--- src/rtl/sync_fifo_if.sv ---
// Handshake bundle between a same-clock producer/consumer and sync_fifo.
// master = pipeline side, slave = FIFO side.
interface sync_fifo_if #(
  parameter int unsigned WIDTH       = 32,
  parameter int unsigned NUM_ENTRIES = 8
);
  localparam int unsigned CNT_W = $clog2(NUM_ENTRIES + 1);

  logic               flush;
  logic               write_en;
  logic [WIDTH-1:0]   write_data;
  logic               full;
  logic               almost_full;
  logic               read_en;
  logic [WIDTH-1:0]   read_data;
  logic               empty;
  logic               almost_empty;
  logic [CNT_W-1:0]   count;
  logic               overflow;
  logic               underflow;

  modport master (
    output flush, write_en, write_data, read_en,
    input  full, almost_full, read_data, empty, almost_empty, count, overflow, underflow
  );

  modport slave (
    input  flush, write_en, write_data, read_en,
    output full, almost_full, read_data, empty, almost_empty, count, overflow, underflow
  );
endinterface

--- src/rtl/sync_fifo.sv ---
// Single-clock FIFO with arbitrary depth, occupancy count, almost flags and flush.
// Define SYNC_FIFO_ERR_FLAGS_EN to build the sticky overflow/underflow flags.
module sync_fifo #(
  parameter int unsigned WIDTH              = 32,
  parameter int unsigned NUM_ENTRIES        = 8,
  parameter int unsigned ALMOST_FULL_LEVEL  = NUM_ENTRIES - 1,
  parameter int unsigned ALMOST_EMPTY_LEVEL = 1
) (
  input logic        clk,
  input logic        reset,
  sync_fifo_if.slave bus
);
  localparam int unsigned PTR_W = $clog2(NUM_ENTRIES);
  localparam int unsigned CNT_W = $clog2(NUM_ENTRIES + 1);

  logic [WIDTH-1:0] mem [NUM_ENTRIES];
  logic [PTR_W-1:0] write_ptr;
  logic [PTR_W-1:0] read_ptr;
  logic [CNT_W-1:0] count_q;
  logic [CNT_W-1:0] count_next;
  logic             full_q;
  logic             empty_q;
  logic             almost_full_q;
  logic             almost_empty_q;
  logic             write_accept;
  logic             read_accept;

  // Acceptance uses registered flags only; flush discards both requests.
  assign write_accept = bus.write_en && !full_q  && !bus.flush;
  assign read_accept  = bus.read_en  && !empty_q && !bus.flush;

  always_comb begin
    count_next = count_q;
    if (bus.flush) begin
      count_next = '0;
    end else if (write_accept && !read_accept) begin
      count_next = count_q + CNT_W'(1);
    end else if (read_accept && !write_accept) begin
      count_next = count_q - CNT_W'(1);
    end
  end

  // Pointers wrap explicitly at NUM_ENTRIES-1 so any depth works.
  always_ff @(posedge clk or posedge reset) begin
    if (reset) begin
      write_ptr <= '0;
      read_ptr  <= '0;
    end else if (bus.flush) begin
      write_ptr <= '0;
      read_ptr  <= '0;
    end else begin
      if (write_accept) begin
        write_ptr <= (write_ptr == PTR_W'(NUM_ENTRIES - 1)) ? '0 : write_ptr + PTR_W'(1);
      end
      if (read_accept) begin
        read_ptr <= (read_ptr == PTR_W'(NUM_ENTRIES - 1)) ? '0 : read_ptr + PTR_W'(1);
      end
    end
  end

  // Count and flags registered together so flags track the count exactly.
  always_ff @(posedge clk or posedge reset) begin
    if (reset) begin
      count_q        <= '0;
      full_q         <= 1'b0;
      empty_q        <= 1'b1;
      almost_full_q  <= 1'b0;
      almost_empty_q <= 1'b1;
    end else begin
      count_q        <= count_next;
      full_q         <= (count_next == CNT_W'(NUM_ENTRIES));
      empty_q        <= (count_next == '0);
      almost_full_q  <= (count_next >= CNT_W'(ALMOST_FULL_LEVEL));
      almost_empty_q <= (count_next <= CNT_W'(ALMOST_EMPTY_LEVEL));
    end
  end

  // Storage left unreset so it can map onto RAM.
  always_ff @(posedge clk) begin
    if (write_accept) begin
      mem[write_ptr] <= bus.write_data;
    end
  end

  assign bus.read_data    = mem[read_ptr];
  assign bus.count        = count_q;
  assign bus.full         = full_q;
  assign bus.empty        = empty_q;
  assign bus.almost_full  = almost_full_q;
  assign bus.almost_empty = almost_empty_q;

`ifdef SYNC_FIFO_ERR_FLAGS_EN
  logic overflow_q;
  logic underflow_q;

  always_ff @(posedge clk or posedge reset) begin
    if (reset) begin
      overflow_q  <= 1'b0;
      underflow_q <= 1'b0;
    end else if (bus.flush) begin
      overflow_q  <= 1'b0;
      underflow_q <= 1'b0;
    end else begin
      if (bus.write_en && full_q) overflow_q  <= 1'b1;
      if (bus.read_en && empty_q) underflow_q <= 1'b1;
    end
  end

  assign bus.overflow  = overflow_q;
  assign bus.underflow = underflow_q;
`else
  assign bus.overflow  = 1'b0;
  assign bus.underflow = 1'b0;
`endif
endmodule

--- src/flat_wrapper.sv ---
// flat-port wrapper written by rule: the top's interface ports become plain ports
module sync_fifo_flat 
#(
  parameter int unsigned WIDTH              = 32,
  parameter int unsigned NUM_ENTRIES        = 8,
  parameter int unsigned ALMOST_FULL_LEVEL  = NUM_ENTRIES - 1,
  parameter int unsigned ALMOST_EMPTY_LEVEL = 1
)
  (clk, reset, bus_flush, bus_write_en, bus_write_data, bus_read_en, bus_full, bus_almost_full, bus_read_data, bus_empty, bus_almost_empty, bus_count, bus_overflow, bus_underflow);
  sync_fifo_if #(.WIDTH(WIDTH), .NUM_ENTRIES(NUM_ENTRIES)) bus_i ();
  input logic clk;
  input logic reset;
  input wire logic [$bits(bus_i.flush)-1:0] bus_flush;
  input wire logic [$bits(bus_i.write_en)-1:0] bus_write_en;
  input wire logic [$bits(bus_i.write_data)-1:0] bus_write_data;
  input wire logic [$bits(bus_i.read_en)-1:0] bus_read_en;
  output wire logic [$bits(bus_i.full)-1:0] bus_full;
  output wire logic [$bits(bus_i.almost_full)-1:0] bus_almost_full;
  output wire logic [$bits(bus_i.read_data)-1:0] bus_read_data;
  output wire logic [$bits(bus_i.empty)-1:0] bus_empty;
  output wire logic [$bits(bus_i.almost_empty)-1:0] bus_almost_empty;
  output wire logic [$bits(bus_i.count)-1:0] bus_count;
  output wire logic [$bits(bus_i.overflow)-1:0] bus_overflow;
  output wire logic [$bits(bus_i.underflow)-1:0] bus_underflow;
  assign bus_i.flush = bus_flush;
  assign bus_i.write_en = bus_write_en;
  assign bus_i.write_data = bus_write_data;
  assign bus_i.read_en = bus_read_en;
  assign bus_full = bus_i.full;
  assign bus_almost_full = bus_i.almost_full;
  assign bus_read_data = bus_i.read_data;
  assign bus_empty = bus_i.empty;
  assign bus_almost_empty = bus_i.almost_empty;
  assign bus_count = bus_i.count;
  assign bus_overflow = bus_i.overflow;
  assign bus_underflow = bus_i.underflow;
  sync_fifo #(.WIDTH(WIDTH), .NUM_ENTRIES(NUM_ENTRIES), .ALMOST_FULL_LEVEL(ALMOST_FULL_LEVEL), .ALMOST_EMPTY_LEVEL(ALMOST_EMPTY_LEVEL)) u_core (.clk(clk), .reset(reset), .bus(bus_i));
endmodule
--- config.mk ---
export PLATFORM = ihp-sg13g2
export DESIGN_NAME = sync_fifo_flat
export DESIGN_NICKNAME = d
export VERILOG_FILES = /design/src/rtl/sync_fifo_if.sv /design/src/rtl/sync_fifo.sv /design/src/flat_wrapper.sv
export SDC_FILE = /design/constraint.sdc
export NUM_CORES = 1
export LEC_CHECK = 0
export ABC_CLOCK_PERIOD_IN_PS = 1550
export BUFFER_PORTS_ARGS = -buffer_cell sg13g2_buf_2
export CORE_ASPECT_RATIO = 0.6
export CORE_UTILIZATION = 59
export CTS_CLUSTER_SIZE = 7
export DETAILED_ROUTE_END_ITERATION = 10
export PLACE_DENSITY_LB_ADDON = 0.1
export SYNTH_ARGS = -nofsm -noshare
export SYNTH_HDL_FRONTEND = slang
export SYNTH_SLANG_ARGS = --single-unit
--- constraint.sdc ---
create_clock -name clk -period 1.55 [get_ports clk]
set_input_delay 0.31 -clock clk [delete_from_list [all_inputs] [get_ports clk]]
set_output_delay 0.31 -clock clk [all_outputs]
set_load 0.005 [all_outputs]
--- ihp-sg13g2_excerpts/config.mk ---
# Excerpt of ihp-sg13g2/config.mk
# The design's config.mk overrides what is set with ?=.
export DONT_USE_CELLS += \
sg13g2_lgcp_1 \
sg13g2_sighold \
sg13g2_slgcp_1 \
sg13g2_dfrbp_2
export MIN_ROUTING_LAYER    ?= Metal2
export MAX_ROUTING_LAYER    ?= Metal5
--- ihp-sg13g2_excerpts/tech.lef ---
# Excerpt of ihp-sg13g2/lef/sg13g2_tech.lef
LAYER Metal1
  TYPE ROUTING ;
  DIRECTION HORIZONTAL ;
  PITCH 0.42 ;
  WIDTH 0.16 ;
END Metal1
LAYER Metal2
  TYPE ROUTING ;
  DIRECTION VERTICAL ;
  PITCH 0.48 ;
  WIDTH 0.20 ;
END Metal2
LAYER Metal3
  TYPE ROUTING ;
  DIRECTION HORIZONTAL ;
  PITCH 0.42 ;
  WIDTH 0.20 ;
END Metal3
LAYER Metal4
  TYPE ROUTING ;
  DIRECTION VERTICAL ;
  PITCH 0.48 ;
  WIDTH 0.20 ;
END Metal4
LAYER Metal5
  TYPE ROUTING ;
  DIRECTION HORIZONTAL ;
  PITCH 0.42 ;
  WIDTH 0.20 ;
END Metal5
# Excerpt of ihp-sg13g2/lef/sg13g2_stdcell.lef
SITE CoreSite
  CLASS CORE ;
  SIZE 0.48 BY 3.78 ;
END CoreSite
--- ihp-sg13g2_excerpts/setRC.tcl ---
# Excerpt of ihp-sg13g2/setRC.tcl
# kohm/um and pF/um, for estimates until the routed wires are extracted.
set_layer_rc -layer Metal2 -resistance 2.53519E-03 -capacitance 1.69121E-04
set_layer_rc -layer Metal3 -resistance 1.54329E-03 -capacitance 1.82832E-04
set_layer_rc -layer Metal4 -resistance 6.31424E-04 -capacitance 1.66454E-04
set_layer_rc -layer Metal5 -resistance 6.84051E-04 -capacitance 8.57431E-05
set_wire_rc -signal -resistance 2.07259E-03 -capacitance 1.73072E-04
set_wire_rc -clock -resistance 2.48603E-03 -capacitance 1.44812E-04
--- ihp-sg13g2_excerpts/cells.lib ---
/* Parts of the Liberty data used for synthesis and timing (excerpt, values as in the source). It
   holds, for a selection of cell families, the type with the most instances after synthesis of run
   1. It also covers part of the worst setup path after synthesis of run 1. Delay tables are given
   for some arcs of that path, cut to the rows and columns near its slews and loads. Where several
   tables fit an arc's edges, the slowest sets its delay; tables that set no delay on this path are
   left out. Everything else is left out. */
/* ihp-sg13g2/lib/sg13g2_stdcell_typ_1p20V_25C.lib */
library (sg13g2_stdcell_typ_1p20V_25C) {
  delay_model : table_lookup;
  capacitive_load_unit (1,pf);
  leakage_power_unit : "1pW";
  time_unit : "1ns";
  voltage_unit : "1V";
  nom_temperature : 25;
  nom_voltage : 1.2;
  operating_conditions (sg13g2_stdcell_typ_1p20V_25C) {
    process : 1;
    temperature : 25;
    voltage : 1.2;
  }
  lu_table_template (TIMING_DELAY_7x7ds1) {
    variable_1 : input_net_transition;
    variable_2 : total_output_net_capacitance;
  }
  cell (sg13g2_buf_1) {
    area : 7.2576;
    cell_leakage_power : 110.317;
    pin (X) {
      direction : "output";
      function : "A";
    }
    pin (A) {
      direction : "input";
      capacitance : 0.00226339;
    }
  }
  cell (sg13g2_buf_4) {
    area : 14.5152;
    pin (X) {
      direction : "output";
      function : "A";
      timing () {
        related_pin : "A";
        timing_sense : positive_unate;
        timing_type : combinational;
        cell_fall (TIMING_DELAY_7x7ds1) {
          index_1 ("0.0186, 0.0966, 0.174");
          index_2 ("0.001, 0.0936, 0.156");
          values ( \
            "0.0624446, 0.126646, 0.162059", \
            "0.0998451, 0.165055, 0.200625", \
            "0.124525, 0.191821, 0.227359" \
          );
        }
      }
    }
    pin (A) {
      direction : "input";
      capacitance : 0.00370215;
    }
  }
  cell (sg13g2_buf_8) {
    area : 23.5872;
    pin (X) {
      direction : "output";
      function : "A";
      timing () {
        related_pin : "A";
        timing_sense : positive_unate;
        timing_type : combinational;
        cell_rise (TIMING_DELAY_7x7ds1) {
          index_1 ("0.0186, 0.0966, 0.174, 0.3294, 0.6408");
          index_2 ("0.001, 0.1872");
          values ( \
            "0.0558704, 0.128711", \
            "0.0936785, 0.167695", \
            "0.118276, 0.194256", \
            "0.153844, 0.234287", \
            "0.202884, 0.292883" \
          );
        }
      }
    }
    pin (A) {
      direction : "input";
      capacitance : 0.00856578;
    }
  }
  cell (sg13g2_dfrbpq_1) {
    area : 48.9888;
    cell_leakage_power : 510.516;
    pin (Q) {
      direction : "output";
      function : "IQ";
    }
    pin (CLK) {
      direction : "input";
      capacitance : 0.00276968;
    }
    pin (D) {
      direction : "input";
      capacitance : 0.00141962;
    }
    pin (RESET_B) {
      direction : "input";
      capacitance : 0.00508666;
    }
    ff (IQ,IQN) {
      clear : "RESET_B'";
      clocked_on : "CLK";
      next_state : "D";
    }
  }
  cell (sg13g2_mux2_1) {
    area : 18.144;
    cell_leakage_power : 246.339;
    pin (X) {
      direction : "output";
      function : "(!S*A0)+(S*A1)";
      timing () {
        related_pin : "S";
        timing_sense : negative_unate;
        timing_type : combinational;
        when : "(A0 * !A1)";
        cell_fall (TIMING_DELAY_7x7ds1) {
          index_1 ("0.0186, 0.0966");
          index_2 ("0.001, 0.0234, 0.039");
          values ( \
            "0.138607, 0.204684, 0.240811", \
            "0.171992, 0.237997, 0.274246" \
          );
        }
      }
    }
    pin (A0) {
      direction : "input";
      capacitance : 0.00278055;
    }
    pin (A1) {
      direction : "input";
      capacitance : 0.00288461;
    }
    pin (S) {
      direction : "input";
      capacitance : 0.00505031;
    }
  }
  cell (sg13g2_nand2b_2) {
    area : 14.5152;
    pin (Y) {
      direction : "output";
      function : "!(!A_N*B)";
      timing () {
        related_pin : "B";
        timing_sense : negative_unate;
        timing_type : combinational;
        cell_fall (TIMING_DELAY_7x7ds1) {
          index_1 ("0.0186, 0.0966");
          index_2 ("0.001, 0.0468, 0.078");
          values ( \
            "0.0274965, 0.129096, 0.195818", \
            "0.0485484, 0.170376, 0.237851" \
          );
        }
      }
    }
    pin (A_N) {
      direction : "input";
      capacitance : 0.00219968;
    }
    pin (B) {
      direction : "input";
      capacitance : 0.00561566;
    }
  }
  cell (sg13g2_nor2_1) {
    area : 7.2576;
    cell_leakage_power : 82.9235;
    pin (Y) {
      direction : "output";
      function : "!(A+B)";
    }
    pin (A) {
      direction : "input";
      capacitance : 0.00304068;
    }
    pin (B) {
      direction : "input";
      capacitance : 0.00291906;
    }
  }
  cell (sg13g2_nor2b_2) {
    area : 12.7008;
    pin (Y) {
      direction : "output";
      function : "!(A+!B_N)";
      timing () {
        related_pin : "B_N";
        timing_sense : positive_unate;
        timing_type : combinational;
        cell_rise (TIMING_DELAY_7x7ds1) {
          index_1 ("0.0186, 0.0966, 0.174");
          index_2 ("0.001, 0.0468");
          values ( \
            "0.0785573, 0.213982", \
            "0.116584, 0.252127", \
            "0.14183, 0.278166" \
          );
        }
      }
    }
    pin (A) {
      direction : "input";
      capacitance : 0.00567165;
    }
    pin (B_N) {
      direction : "input";
      capacitance : 0.00268047;
    }
  }
  cell (sg13g2_nor4_2) {
    area : 21.7728;
    pin (Y) {
      direction : "output";
      function : "!(A+B+C+D)";
      timing () {
        related_pin : "D";
        timing_sense : negative_unate;
        timing_type : combinational;
        cell_rise (TIMING_DELAY_7x7ds1) {
          index_1 ("0.0186, 0.0966, 0.174");
          index_2 ("0.001, 0.0468");
          values ( \
            "0.0622659, 0.339914", \
            "0.0865372, 0.365531", \
            "0.10441, 0.392836" \
          );
        }
      }
    }
    pin (A) {
      direction : "input";
      capacitance : 0.00575888;
    }
    pin (B) {
      direction : "input";
      capacitance : 0.00571716;
    }
    pin (C) {
      direction : "input";
      capacitance : 0.00567206;
    }
    pin (D) {
      direction : "input";
      capacitance : 0.00553397;
    }
  }
  cell (sg13g2_xnor2_1) {
    area : 14.5152;
    cell_leakage_power : 194.767;
    pin (Y) {
      direction : "output";
      function : "!(A^B)";
    }
    pin (A) {
      direction : "input";
      capacitance : 0.00562179;
    }
    pin (B) {
      direction : "input";
      capacitance : 0.00508831;
    }
  }
}
* The excerpt's cells in the synthesized netlist of run 1
** Instances and area
- mux2_1 :: number 290, area of all instances 5261.8 µm²
- dfrbpq_1 :: number 270, area of all instances 13227.0 µm²
- buf_1 :: number 56, area of all instances 406.4 µm²
- buf_8 :: number 10, area of all instances 235.9 µm²
- nor2_1 :: number 10, area of all instances 72.6 µm²
- xnor2_1 :: number 6, area of all instances 87.1 µm²
- nor4_2 :: number 2, area of all instances 43.5 µm²
- buf_4 :: number 1, area of all instances 14.5 µm²
- nand2b_2 :: number 1, area of all instances 14.5 µm²
- nor2b_2 :: number 1, area of all instances 12.7 µm²
- types not in the excerpt (27) :: number 154, area of all instances 3331.2 µm²
- all cells :: number 801, area of all instances 22707.2 µm²

* Slew, load and delay along the worst setup path after synthesis of run 1
Ideal clock, no wire load.
** Start of the path
- Kind :: input-to-reg
- Input arrival :: 0.3100 ns
** Arcs
- nor2b_2 :: arc B_N -> Y, edges rise -> rise, input transition 0.0000 ns, fanout 1, output load 0.0087 pF, cell delay 0.0923 ns
- buf_8 :: arc A -> X, edges rise -> rise, input transition 0.0575 ns, fanout 8, output load 0.0291 pF, cell delay 0.0858 ns
- nand2b_2 :: arc B -> Y, edges rise -> fall, input transition 0.0296 ns, fanout 1, output load 0.0036 pF, cell delay 0.0363 ns
- buf_4 :: arc A -> X, edges fall -> fall, input transition 0.0279 ns, fanout 5, output load 0.0222 pF, cell delay 0.0816 ns
- nor4_2 :: arc D -> Y, edges fall -> rise, input transition 0.0321 ns, fanout 5, output load 0.0363 pF, cell delay 0.2808 ns
- buf_8 :: arc A -> X, edges rise -> rise, input transition 0.3591 ns, fanout 10, output load 0.0510 pF, cell delay 0.1804 ns
- mux2_1 :: arc S -> X, edges rise -> fall, input transition 0.0522 ns, fanout 1, output load 0.0014 pF, cell delay 0.1542 ns
** At the end point
- Arrival time :: 1.2213 ns
- Required time :: 1.4279 ns
- Path slack :: 0.2065 ns

==> out/summary.json, run 1 <==
{
  "pwr_density_cell": {"value": 704, "unit": "mW/mm^2"},
  "synth_top_flop_cell": {"value": "sg13g2_dfrbpq_1"},
  "groute.usage.overall": {"value": 0.0889},
  "hold_path_depth": {"value": 2},
  "cts_tree": {"value": "built"},
  "ios": {"value": 79},
  "tritoncts.num_buffers": {"value": 48},
  "clock_sinks": {"value": 270},
  "timing.final.hold_violations": {"value": 0},
  "report.final.slew_viol_count": {"value": 0},
  "crit_path_start_kind": {"value": "flop"},
  "core.rowCount": {"value": 39},
  "reg2reg_depth": {"value": 7},
  "grt.metal4_usage": {"value": 0.000746},
  "pwr-share-comb": {"value": 0.114},
  "whs": {"value": 0.181, "unit": "ns"},
  "aggregate_global_routing_overflow": {"value": 0},
  "wirelength": {"value": 36300, "unit": "um"},
  "grt_first_pass_wirelength": {"value": 56000, "unit": "um"},
  "worst_path_most_repeated_cell": {"value": "sg13g2_buf_4"},
  "routed_wire_length_per_instance": {"value": 30.3, "unit": "um"},
  "syn_area_per_cell": {"value": 28.3, "unit": "sq um"},
  "tap_cells": {"value": 0},
  "crit_path_max_incr_delay": {"value": 0.24, "unit": "ns"},
  "insertion_delay": {"value": 0.30, "unit": "ns"},
  "finalNetCount": {"value": 1235},
  "instances_no_fill": {"value": 1198},
  "slew_headroom": {"value": 0.899},
  "grt_pass1_vias": {"value": 7844},
  "criticalPathCategory": {"value": "reg -> out"},
  "placedCellCount": {"value": 1139},
  "final_worst_path_period_share": {"value": 0.992},
  "cp.buffers_inverters": {"value": 3},
  "status": {"value": "finished, final reports clean"},
  "maxCapViolations": {"value": 0},
  "critical_path_arrival": {"value": 1.23, "unit": "ns"},
  "growth_of_design_area_from_synthesis_to_finish": {"value": 23.8, "unit": "%"},
  "max_clock_freq": {"value": 650, "unit": "MHz"},
  "drtIter0Drc": {"value": 231},
  "buffer_ports.inserted": {"value": 76},
  "p_seq_frac": {"value": 0.567},
  "netlist.area_leader.share": {"value": 0.583},
  "drt_pre_antenna_iters": {"value": 4},
  "num_antenna_cells": {"value": 0},
  "clk_pin_slew_worst_paths": {"value": 0.02, "unit": "ns"},
  "synth_warnings": {"value": 1},
  "detailroute.via_count": {"value": 6840},
  "standard_cell_with_the_maximum_stage_delay_on_the_critical_path": {"value": "sg13g2_mux4_1"},
  "fanout_violations": {"value": 0},
  "die_height": {"value": 187, "unit": "um"},
  "cells_after_synthesis": {"value": 801},
  "setup_repair_after_global_routing_missed_its_margin": {"value": "yes"},
  "grt.busiest_layer": {"value": "Metal2"},
  "viasPerCell": {"value": 5.71},
  "core_area": {"value": 0.0373, "unit": "sq mm"},
  "hold_class": {"value": "in -> reg"},
  "critPathCaptureType": {"value": "output port"},
  "grt_use_metal2": {"value": 0.199},
  "p_int": {"value": 16500, "unit": "uW"},
  "route.antenna.remaining_nets": {"value": 0},
  "timing.final.crit_period": {"value": 1.54, "unit": "ns"},
  "drc": {"value": 0},
  "power.leakage": {"value": 0.817, "unit": "uW"},
  "yosys.area.top_type": {"value": "sg13g2_dfrbpq_1"},
  "worstSetupPathDepth": {"value": 5},
  "clock-root-buffer": {"value": "sg13g2_buf_8"},
  "power.ir.vdd_worst": {"value": 14800, "unit": "uV"},
  "drive_gt1_frac": {"value": 0.174},
  "synth.top_cells.by_area": {"value": "sg13g2_dfrbpq_1 58%, sg13g2_mux2_1 23%, sg13g2_mux4_1 11%"},
  "largest_net_degree_at_the_start_of_global_routing": {"value": 9},
  "critPathMaxFanout": {"value": 6},
  "clock_path_buffers": {"value": 3},
  "net-switching-power": {"value": 3280, "unit": "uW"},
  "clock_power_share": {"value": 0.318},
  "ctsHtreeMaxLevel": {"value": 3},
  "synth-seq-area-share": {"value": 0.583},
  "timing_worst_slew_pin_value": {"value": 0.254, "unit": "ns"},
  "use_metal3": {"value": 0.160},
  "skew": {"value": 0.00723, "unit": "ns"},
  "cp.required": {"value": 1.24, "unit": "ns"},
  "syn_area": {"value": 0.0227, "unit": "sq mm"},
  "sw_frac_of_total": {"value": 0.165},
  "floorplan.die.width": {"value": 288, "unit": "um"},
  "synth.distinct_cells": {"value": 37},
  "antenna_found_initial": {"value": 0},
  "dieArea": {"value": 0.0539, "unit": "sq mm"},
  "ys_ff_latch": {"value": 270},
  "worst_path_dominant_cell_family": {"value": "buffers and inverters"},
  "floorplan.initialDensity": {"value": 0.609},
  "place.gp.congestion": {"value": 0.492},
  "crit_chain": {"value": "buf_4 -> buf_4 -> mux4_1 -> mux2_1 -> buf_2"},
  "post-dp-hpwl": {"value": 26500, "unit": "um"},
  "final_setup_violations": {"value": 0}
}
[final cells by class]
| type | count | area [sq um] |
|---|---|---|
| sequential | 270 | 13200 |
| fill | 1370 | 9180 |
| multi-input combinational | 430 | 8540 |
| timing repair buffer | 184 | 2380 |
| clock buffer | 50 | 2050 |
| tie | 258 | 1870 |
| inverter | 6 | 32.7 |
[flip-flops by register name, summed over array words and instances (netlist names)]
signal,count
u_core.mem,256
u_core.bus.count,4
u_core.read_ptr,3
u_core.write_ptr,3
u_core.bus.almost_empty,1
u_core.bus.almost_full,1
u_core.bus.empty,1
u_core.bus.full,1
[placed cells by master, fill, tap and decap left out, types with 2 or more instances in the layout]
| cell type | n |
|---|---|
| sg13g2_a21o_1 | 3 |
| sg13g2_a21oi_1 | 3 |
| sg13g2_a221oi_1 | 2 |
| sg13g2_and2_1 | 5 |
| sg13g2_and3_1 | 2 |
| sg13g2_buf_1 | 38 |
| sg13g2_buf_16 | 50 |
| sg13g2_buf_2 | 96 |
| sg13g2_buf_4 | 18 |
| sg13g2_buf_8 | 32 |
| sg13g2_dfrbpq_1 | 268 |
| sg13g2_dfrbpq_2 | 2 |
| sg13g2_inv_1 | 6 |
| sg13g2_mux2_1 | 289 |
| sg13g2_mux4_1 | 64 |
| sg13g2_nand2_1 | 2 |
| sg13g2_nand2b_1 | 3 |
| sg13g2_nand3_1 | 3 |
| sg13g2_nor2_1 | 10 |
| sg13g2_nor2b_1 | 3 |
| sg13g2_nor3_1 | 6 |
| sg13g2_nor3_2 | 4 |
| sg13g2_nor4_1 | 2 |
| sg13g2_nor4_2 | 2 |
| sg13g2_o21ai_1 | 5 |
| sg13g2_or2_1 | 2 |
| sg13g2_or4_1 | 2 |
| sg13g2_tiehi | 256 |
| sg13g2_tielo | 2 |
| sg13g2_xnor2_1 | 6 |
| sg13g2_xor2_1 | 3 |
[stage by stage]
step	TNS (ns)	total power (uW)	area, sq um	utilization	worst slack, ns
after detailed placement	0	13500	25500	0.684	0.0279
after global routing	-1.06	20400	28100	0.754	-0.0715
after floorplan	0	12800	24600	-	0.207
final	0	19800	28100	0.754	0.0123
after CTS	-0.120	19800	27800	0.744	-0.0250
after global placement	0	13400	25500	0.684	0.0960
[worst paths after layout]
check,start,end,slack (ns)
worst max-delay path,u_core.read_ptr[2]$_DFFE_PP0P_,bus_read_data[7],0.01
worst min-delay path,bus_flush,u_core.read_ptr[0]$_DFFE_PP0P_,0.18
worst max register to register,u_core.bus.full$_DFF_PP0_,u_core.bus.almost_full$_DFF_PP0_,0.26
worst min register to register,u_core.mem[2][4]$_DFFE_PP_,u_core.mem[2][4]$_DFFE_PP_,0.31
max in group asynchronous,reset,u_core.bus.count[0]$_DFF_PP0_,0.88
min in group asynchronous,reset,u_core.bus.almost_empty$_DFF_PP1_,0.38
[timing repair]
item	CTS	global route
hold buffers	0	0
pin swaps	0	0
gates resized for setup	31	24
endpoints found under the setup margin	32	31
setup buffers	1	8
[power groups by stage]
stage,combinational (uW),sequential [uW],clock [uW]
after detailed placement,2180,11300,0
after global placement,2140,11300,0
after CTS,2220,11200,6340
after floorplan,1630,11100,0
final,2270,11200,6300
after global routing,2460,11300,6610
[kinds of logic (layout without fill, tap and decap cells)]
group	after synthesis	count (layout)	share of synthesized area
muxes	354	354	0.339
DFF	270	270	0.583
buffers and inverters	99	240	0.0408
and+or+nand+nor	53	53	0.0246
AOI/OAI and AO/OA	14	14	0.00663
xor gates and xnor gates	9	9	0.00575
other	2	258	0.000639
[metal layers]
layer	part of all wire	routed length, um	vias to the layer above
Metal1	-	-	3740
Metal2	0.50	18200	3066
Metal3	0.49	18000	34
Metal4	0.0054	198	0
Metal5	0	0	-
[worst reg2reg max path: stages, from the launching register on]
cell             delay (ns)
sg13g2_dfrbpq_1        0.18
sg13g2_nor2b_2         0.11
sg13g2_buf_1           0.19
sg13g2_buf_1           0.20
sg13g2_nor3_1          0.07
sg13g2_a22oi_1         0.10
sg13g2_mux2_1          0.19
sg13g2_a221oi_1        0.13
[cell usage after synthesis (2+ instances only)]
master	count
sg13g2_nor4_1	2
sg13g2_nor3_1	6
sg13g2_mux4_1	64
sg13g2_or2_1	2
sg13g2_and3_1	2
sg13g2_or4_1	2
sg13g2_o21ai_1	5
sg13g2_nand3_1	3
sg13g2_nor2_1	10
sg13g2_a21o_1	3
sg13g2_inv_1	6
sg13g2_xor2_1	3
sg13g2_xnor2_1	6
sg13g2_mux2_1	290
sg13g2_buf_2	26
sg13g2_nor4_2	2
sg13g2_dfrbpq_1	270
sg13g2_nor2b_1	3
sg13g2_and2_1	5
sg13g2_nand2b_1	3
sg13g2_a21oi_1	3
sg13g2_buf_8	10
sg13g2_nor3_2	4
sg13g2_buf_1	56
sg13g2_a221oi_1	2
sg13g2_nand2_1	2
Note: power is estimated with default switching activity, not from simulation.
==> run 2: changes to the inputs <==
--- a/config.mk
+++ b/config.mk
@@ -8,7 +8,7 @@
 export ABC_CLOCK_PERIOD_IN_PS = 1550
 export BUFFER_PORTS_ARGS = -buffer_cell sg13g2_buf_2
 export CORE_ASPECT_RATIO = 0.6
-export CORE_UTILIZATION = 59
+export CORE_UTILIZATION = 31
 export CTS_CLUSTER_SIZE = 7
 export DETAILED_ROUTE_END_ITERATION = 10
 export PLACE_DENSITY_LB_ADDON = 0.1
==> run 2 against run 1 <==
  * Combinational power shrank 2%
  * Total power up 2.7%
  * Maximum frequency increased by 1.8%
  * Register-to-register slack improved by 0.03 ns
  * First-iteration DRC count shrank 24%
  * Sequential share of layout area fell by 0.31 points
  * Clock skew fell by 0.0030 ns
  * Non-clock buffer count decreased by 4
==> out/summary.json, run 2 (synthesis gave the netlist of run 1 again) <==
{
  "power.leakage": {"value": 2.98, "unit": "uW"},
  "power.ir.vdd_worst": {"value": 13600, "unit": "uV"},
  "timing.reg2reg.setup_slack": {"value": 0.29, "unit": "ns"},
  "clk_pin_slew_worst_paths": {"value": 0.02, "unit": "ns"},
  "maxCapViolations": {"value": 0},
  "antenna_found_initial": {"value": 0},
  "fillerInstances": {"value": 4274},
  "final_worst_path_period_share": {"value": 0.974},
  "setup_repair_after_global_routing_missed_its_margin": {"value": "yes"},
  "cp.buffers_inverters": {"value": 3},
  "crit_chain": {"value": "buf_1 -> buf_8 -> mux4_1 -> mux2_1 -> buf_2"},
  "ios": {"value": 79},
  "max_clock_freq": {"value": 662, "unit": "MHz"},
  "floorplan.initialDensity": {"value": 0.313},
  "core_area": {"value": 0.0725, "unit": "sq mm"},
  "wirelength": {"value": 41000, "unit": "um"},
  "critPathMaxFanout": {"value": 6},
  "worst_path_dominant_cell_family": {"value": "multiplexers"},
  "timing.rr.start": {"value": "u_core.bus.full$_DFF_PP0_"},
  "floorplan.die.width": {"value": 384, "unit": "um"},
  "criticalPathCategory": {"value": "reg -> out"},
  "routed_wire_length_per_instance": {"value": 34.3, "unit": "um"},
  "clock-root-buffer": {"value": "sg13g2_buf_16"},
  "hold_class": {"value": "in -> reg"},
  "post-dp-hpwl": {"value": 29400, "unit": "um"},
  "core.rowCount": {"value": 55},
  "hold_end": {"value": "u_core.mem[7][30]$_DFFE_PP_"},
  "most_used_cells_in_the_layout_excluding_fill_and_tap_cells": {"value": "288 x sg13g2_mux2_1, 268 x sg13g2_dfrbpq_1, 256 x sg13g2_tiehi, 98 x sg13g2_buf_2, 64 x sg13g2_mux4_1"},
  "grt_pass1_vias": {"value": 7922},
  "timing.final.hold_violations": {"value": 0},
  "place_area": {"value": 0.0255, "unit": "sq mm"},
  "timing.final.crit_period": {"value": 1.51, "unit": "ns"},
  "dieArea": {"value": 0.0940, "unit": "sq mm"},
  "layout.cell_area.non_filler": {"value": 0.0283, "unit": "sq mm"},
  "finalNetCount": {"value": 1231},
  "final_critical_path_setup_slack": {"value": 0.0401, "unit": "ns"},
  "growth_of_design_area_from_synthesis_to_finish": {"value": 24.6, "unit": "%"},
  "skew": {"value": 0.00425, "unit": "ns"},
  "drive_gt1_frac": {"value": 0.178},
  "leading_cell_type_in_the_layout_fill_and_taps_excluded": {"value": "sg13g2_mux2_1"},
  "top_register": {"value": "u_core.mem"},
  "aggregate_global_routing_overflow": {"value": 0},
  "largest_register_ffs": {"value": 256},
  "final_setup_violations": {"value": 0},
  "drtIter0Drc": {"value": 175},
  "timing_worst_slew_pin_value": {"value": 0.254, "unit": "ns"},
  "clock_sinks": {"value": 270},
  "hold_path_startpoint": {"value": "bus_write_data[30]"},
  "viasPerCell": {"value": 5.71},
  "ctsHtreeMaxLevel": {"value": 3},
  "cts.hold.buffers_added": {"value": 0},
  "worstSetupPathDepth": {"value": 5},
  "die_height": {"value": 245, "unit": "um"},
  "buffer_ports.inserted": {"value": 76},
  "report.final.slew_viol_count": {"value": 0},
  "report.power.total": {"value": 20300, "unit": "uW"},
  "pwr_density_cell": {"value": 719, "unit": "mW/mm^2"},
  "tap_cells": {"value": 0},
  "status": {"value": "finished, final reports clean"},
  "num_antenna_cells": {"value": 0},
  "grt.metal4_usage": {"value": 0},
  "detailroute.via_count": {"value": 6812},
  "place.gp.congestion": {"value": 0.464},
  "clock_path_buffers": {"value": 3},
  "critical_path_arrival": {"value": 1.20, "unit": "ns"},
  "largest_net_degree_at_the_start_of_global_routing": {"value": 9},
  "tritoncts.num_buffers": {"value": 48},
  "pre_cts_ws": {"value": 0.0422, "unit": "ns"},
  "grt.busiest_layer": {"value": "Metal2"},
  "use_metal3": {"value": 0.110},
  "cp.required": {"value": 1.24, "unit": "ns"},
  "grt_first_pass_wirelength": {"value": 60900, "unit": "um"},
  "standard_cell_with_the_maximum_stage_delay_on_the_critical_path": {"value": "sg13g2_dfrbpq_2"},
  "cts_tree": {"value": "built"},
  "hold_path_depth": {"value": 2},
  "critPathCaptureType": {"value": "output port"},
  "insertion_delay": {"value": 0.27, "unit": "ns"},
  "route.antenna.remaining_nets": {"value": 0},
  "drt_pre_antenna_iters": {"value": 4},
  "groute.usage.overall": {"value": 0.0580},
  "grt_use_metal2": {"value": 0.123},
  "drc": {"value": 0},
  "crit_path_max_incr_delay": {"value": 0.24, "unit": "ns"},
  "reg2reg_end": {"value": "u_core.bus.almost_full$_DFF_PP0_"},
  "crit_path_start_kind": {"value": "flop"},
  "reg2reg_depth": {"value": 7},
  "fanout_violations": {"value": 0},
  "slew_headroom": {"value": 0.899}
}
-- run 2: changes by cell type in the layout (fill, tap and decap cells not counted) --
cell / before / now
sg13g2_buf_16: 50 / 58
sg13g2_buf_1: 38 / 31
sg13g2_buf_8: 32 / 27
sg13g2_buf_2: 96 / 98
sg13g2_buf_4: 18 / 16
sg13g2_mux2_1: 289 / 288
sg13g2_mux2_2: 1 / 2
-- run 2: layer usage --
metal / vias to the layer above / part of all wire / wire length, um
Metal5: - / 0 / 0
Metal1: 3744 / - / -
Metal3: 6 / 0.52 / 21200
Metal4: 0 / 0.00039 / 16
Metal2: 3062 / 0.48 / 19800
-- run 2: timing repair --
action,in CTS,in global routing
setup buffers,5,3
gates resized for setup,46,9
endpoints found under the setup margin,32,32
-- run 2: how the worst max path moves through the flow --
stage                                        start                          end  slack (ns)
detailed placement                    bus_write_en  u_core.mem[2][13]$_DFFE_PP_        0.04
global route        u_core.read_ptr[2]$_DFFE_PP0P_            bus_read_data[21]        -0.1
floorplan                             bus_write_en  u_core.mem[0][10]$_DFFE_PP_        0.21
global placement                      bus_write_en  u_core.mem[2][15]$_DFFE_PP_        0.06
CTS                 u_core.read_ptr[2]$_DFFE_PP0P_            bus_read_data[20]       -0.06
finish              u_core.read_ptr[2]$_DFFE_PP0P_             bus_read_data[0]        0.04
-- run 2: through the flow --
step                std cells  TNS [ns]  utilization  hold WS [ns]
global route             1194     -1.62        0.390         0.244
detailed placement       1136         0        0.352         0.309
CTS                      1191    -0.607        0.389         0.235
global placement         1136         0        0.352         0.308
finish                   1194         0        0.390         0.290
floorplan                1057         0            -         0.299
-- run 2: power breakdown --
group,switching [uW],internal (uW),total (uW)
Clock,2260,4640,6910
Sequential,363,10800,11200
Combinational,793,1430,2220
Total,3420,16900,20300
-- run 2: layout make-up --
cell class,count,area [sq um],share of cell area
Sequential cell,270,13200,0.468
Timing Repair Buffer,180,2370,0.0837
Tie cell,258,1870,0.0662
Inverter,6,32.7,0.00115
Clock buffer,50,2250,0.0794
Multi-Input combinational cell,430,8540,0.302
==> run 3: changes to the inputs <==
--- a/config.mk
+++ b/config.mk
@@ -5,8 +5,11 @@
 export SDC_FILE = /design/constraint.sdc
 export NUM_CORES = 1
 export LEC_CHECK = 0
+export ABC_AREA = 1
 export ABC_CLOCK_PERIOD_IN_PS = 1550
 export BUFFER_PORTS_ARGS = -buffer_cell sg13g2_buf_2
+export CELL_PAD_IN_SITES_DETAIL_PLACEMENT = 1
+export CELL_PAD_IN_SITES_GLOBAL_PLACEMENT = 1
 export CORE_ASPECT_RATIO = 0.6
 export CORE_UTILIZATION = 31
 export CTS_CLUSTER_SIZE = 7
==> run 3 against run 2 <==
  * Critical endpoint is now bus_read_data[19]
  * Maximum frequency is 7.2% lower
  * Routed wire length is 29% higher
  * Sequential share of layout area is 3.3 points lower
  * The run now ends with setup timing unresolved
==> out/summary.json, run 3 <==
{
  "cells_after_synthesis": {"value": 1453},
  "multi_input_comb_area": {"value": 0.00846, "unit": "sq mm"},
  "slew_headroom": {"value": 0.893},
  "pre_cts_ws": {"value": 0.0525, "unit": "ns"},
  "setup_repair_after_global_routing_missed_its_margin": {"value": "yes"},
  "yosys.area.top_type": {"value": "sg13g2_dfrbpq_1"},
  "growth_of_design_area_from_synthesis_to_finish": {"value": 31.0, "unit": "%"},
  "dieArea": {"value": 0.0960, "unit": "sq mm"},
  "clock-root-buffer": {"value": "sg13g2_buf_16"},
  "die_height": {"value": 247, "unit": "um"},
  "status": {"value": "finished, violations left"},
  "final_setup_violations": {"value": 12},
  "drt_pre_antenna_iters": {"value": 4},
  "hold_path_depth": {"value": 2},
  "clock_path_buffers": {"value": 3},
  "clock_sinks": {"value": 270},
  "criticalPathCategory": {"value": "reg -> out"},
  "detailroute.via_count": {"value": 10506},
  "grt_first_pass_wirelength": {"value": 81400, "unit": "um"},
  "largest_net_degree_at_the_start_of_global_routing": {"value": 9},
  "leading_cell_type_in_the_layout_fill_and_taps_excluded": {"value": "sg13g2_o21ai_1"},
  "synth_warnings": {"value": 1},
  "synth.top_cells.by_area": {"value": "sg13g2_dfrbpq_1 57%, sg13g2_o21ai_1 13%, sg13g2_nand2_1 8.5%"},
  "hold_path_startpoint": {"value": "bus_flush"},
  "core.rowCount": {"value": 55},
  "hold_end": {"value": "u_core.read_ptr[1]$_DFFE_PP0P_"},
  "sequential_cell_area": {"value": 0.0132, "unit": "sq mm"},
  "maxCapViolations": {"value": 0},
  "antenna_found_initial": {"value": 0},
  "layout.cell_area.non_filler": {"value": 0.0304, "unit": "sq mm"},
  "post-dp-hpwl": {"value": 39400, "unit": "um"},
  "power.ir.vdd_worst": {"value": 12400, "unit": "uV"},
  "placedCellCount": {"value": 1860},
  "timing.rr.start": {"value": "u_core.bus.full$_DFF_PP0_"},
  "reg2reg_depth": {"value": 7},
  "ctsHtreeMaxLevel": {"value": 3},
  "fillerInstances": {"value": 5058},
  "pwr_density_cell": {"value": 668, "unit": "mW/mm^2"},
  "violations": {"value": "setup timing"},
  "crit_chain": {"value": "buf_1 -> buf_8 -> buf_8 -> buf_8 -> buf_4 -> o21ai_1 -> a21oi_1 -> or3_1 -> buf_2"},
  "cp.required": {"value": 1.24, "unit": "ns"},
  "tritoncts.num_buffers": {"value": 48},
  "groute.usage.overall": {"value": 0.0720},
  "tap_cells": {"value": 0},
  "insertion_delay": {"value": 0.27, "unit": "ns"},
  "timing.reg2reg.setup_slack": {"value": 0.22, "unit": "ns"},
  "floorplan.initialDensity": {"value": 0.317},
  "clk_pin_slew_worst_paths": {"value": 0.02, "unit": "ns"},
  "final_critical_path_setup_slack": {"value": -0.0768, "unit": "ns"},
  "crit_path_max_incr_delay": {"value": 0.22, "unit": "ns"},
  "report.final.slew_viol_count": {"value": 0},
  "max_clock_freq": {"value": 615, "unit": "MHz"},
  "routed_wire_length_per_instance": {"value": 27.3, "unit": "um"},
  "place_area": {"value": 0.0267, "unit": "sq mm"},
  "drive_gt1_frac": {"value": 0.157},
  "instances_no_fill": {"value": 1934},
  "final_worst_path_period_share": {"value": 1.05},
  "top_register": {"value": "u_core.mem"},
  "ios": {"value": 79},
  "crit_path_start_kind": {"value": "flop"},
  "place.gp.congestion": {"value": 0.461},
  "timing.final.crit_period": {"value": 1.63, "unit": "ns"},
  "reg2reg_end": {"value": "u_core.mem[1][29]$_DFFE_PP_"},
  "ys_ff_latch": {"value": 270},
  "synth-seq-area-share": {"value": 0.569},
  "core_area": {"value": 0.0733, "unit": "sq mm"},
  "worst_path_dominant_cell_family": {"value": "buffers and inverters"},
  "yosys.cell_count.top_type": {"value": "sg13g2_o21ai_1"},
  "floorplan.die.width": {"value": 389, "unit": "um"},
  "drtIter0Drc": {"value": 364},
  "critPathMaxFanout": {"value": 8},
  "critPathCaptureType": {"value": "output port"},
  "critical_path_arrival": {"value": 1.32, "unit": "ns"},
  "cts_tree": {"value": "built"},
  "largest_register_ffs": {"value": 256},
  "power.leakage": {"value": 2.71, "unit": "uW"},
  "finalSetupTns": {"value": -0.384, "unit": "ns"},
  "wirelength": {"value": 52700, "unit": "um"},
  "cp.buffers_inverters": {"value": 6},
  "buffer_ports.inserted": {"value": 76},
  "standard_cell_with_the_maximum_stage_delay_on_the_critical_path": {"value": "sg13g2_dfrbpq_2"},
  "num_antenna_cells": {"value": 0},
  "fanout_violations": {"value": 0},
  "syn_area_per_cell": {"value": 16.0, "unit": "sq um"},
  "grt_pass1_vias": {"value": 11665},
  "synthTopCellsByCount": {"value": "338 x sg13g2_o21ai_1, 272 x sg13g2_nand2_1, 270 x sg13g2_dfrbpq_1"},
  "route.antenna.remaining_nets": {"value": 0},
  "worst_path_most_repeated_cell": {"value": "sg13g2_buf_8"},
  "timing_worst_slew_pin_value": {"value": 0.268, "unit": "ns"},
  "netlist.area_leader.share": {"value": 0.569},
  "skew": {"value": 0.00381, "unit": "ns"},
  "drc": {"value": 0},
  "synth_top_flop_cell": {"value": "sg13g2_dfrbpq_1"},
  "hold_class": {"value": "in -> reg"},
  "viasPerCell": {"value": 5.43},
  "timing.final.hold_violations": {"value": 0},
  "syn_area": {"value": 0.0232, "unit": "sq mm"},
  "synth.distinct_cells": {"value": 29},
  "most_used_cells_in_the_layout_excluding_fill_and_tap_cells": {"value": "338 x sg13g2_o21ai_1, 271 x sg13g2_nand2_1, 267 x sg13g2_dfrbpq_1, 256 x sg13g2_tiehi, 118 x sg13g2_inv_1"},
  "finalNetCount": {"value": 1971},
  "aggregate_global_routing_overflow": {"value": 0}
}
==> run 3: cell types whose count changed after synthesis, sizes merged, moves of 62 or more <==
cell,before,now
o21ai,5,338
mux2,290,1
nand2,3,275
inv,6,123
a21oi,3,109
nand2b,4,103
mux4,64,0
nand3,3,65
==> run 3: power by group <==
group	total (uW)	internal (uW)	switching, uW
logic	2230	1070	1160
clock network	6910	4640	2270
registers	11200	10800	348
total	20300	16600	3770
==> run 3: cell families (layout without fill, tap and decap cells) <==
kind of cell,count (synthesis),count (layout),synth area share
buf+inv,231,456,0.0745
xor+xnor,2,2,0.00125
compound gates,450,450,0.176
other cells,2,258,0.000624
mux,1,1,0.000781
flops,270,270,0.569
simple gates,497,497,0.178
==> run 3: final cells by class <==
class | instances | share of cell area
Tie cell | 258 | 0.0615
Multi-Input combinational cell | 950 | 0.278
Sequential cell | 270 | 0.435
Clock buffer | 50 | 0.0738
Inverter | 123 | 0.0229
Timing Repair Buffer | 283 | 0.129
==> run 3: what timing repair did <==
item	CTS	global route
setup buffers	16	13
endpoints found under the hold margin	0	0
endpoints found under the setup margin	32	32
resized for setup	124	60
hold buffers	0	0
pin swaps	39	41
==> run 3: how the worst max path moves through the flow <==
stage          cells past startpoint           endpoint                           start  slack [ns]
3_3_place_gp                       9  bus_read_data[27]  u_core.read_ptr[2]$_DFFE_PP0P_        0.06
3_5_place_dp                       9  bus_read_data[27]  u_core.read_ptr[2]$_DFFE_PP0P_        0.05
2_1_floorplan                      7   bus_read_data[0]  u_core.read_ptr[2]$_DFFE_PP0P_        0.41
5_1_grt                            9  bus_read_data[19]  u_core.read_ptr[2]$_DFFE_PP0P_       -0.19
4_1_cts                            9   bus_read_data[1]  u_core.read_ptr[2]$_DFFE_PP0P_       -0.12
6_report                           9  bus_read_data[19]  u_core.read_ptr[2]$_DFFE_PP0P_       -0.08
==> run 3: metrics by stage <==
stage / power, uW / utilization / hold slack (ns)
6_report: 20300 / 0.415 / 0.245
5_1_grt: 21100 / 0.415 / 0.209
4_1_cts: 20400 / 0.408 / 0.195
3_5_place_dp: 13300 / 0.364 / 0.279
3_3_place_gp: 13200 / 0.364 / 0.275
2_1_floorplan: 12500 / - / 0.265
==> run 3: metal layers <==
metal / share of wire / wire, um / up-vias / GRT usage
Metal1: - / - / 5702 / -
Metal2: 0.48 / 25500 / 4782 / 0.149
Metal3: 0.51 / 27100 / 22 / 0.138
Metal4: 0.0010 / 55 / 0 / 0
Metal5: 0 / 0 / - / 0
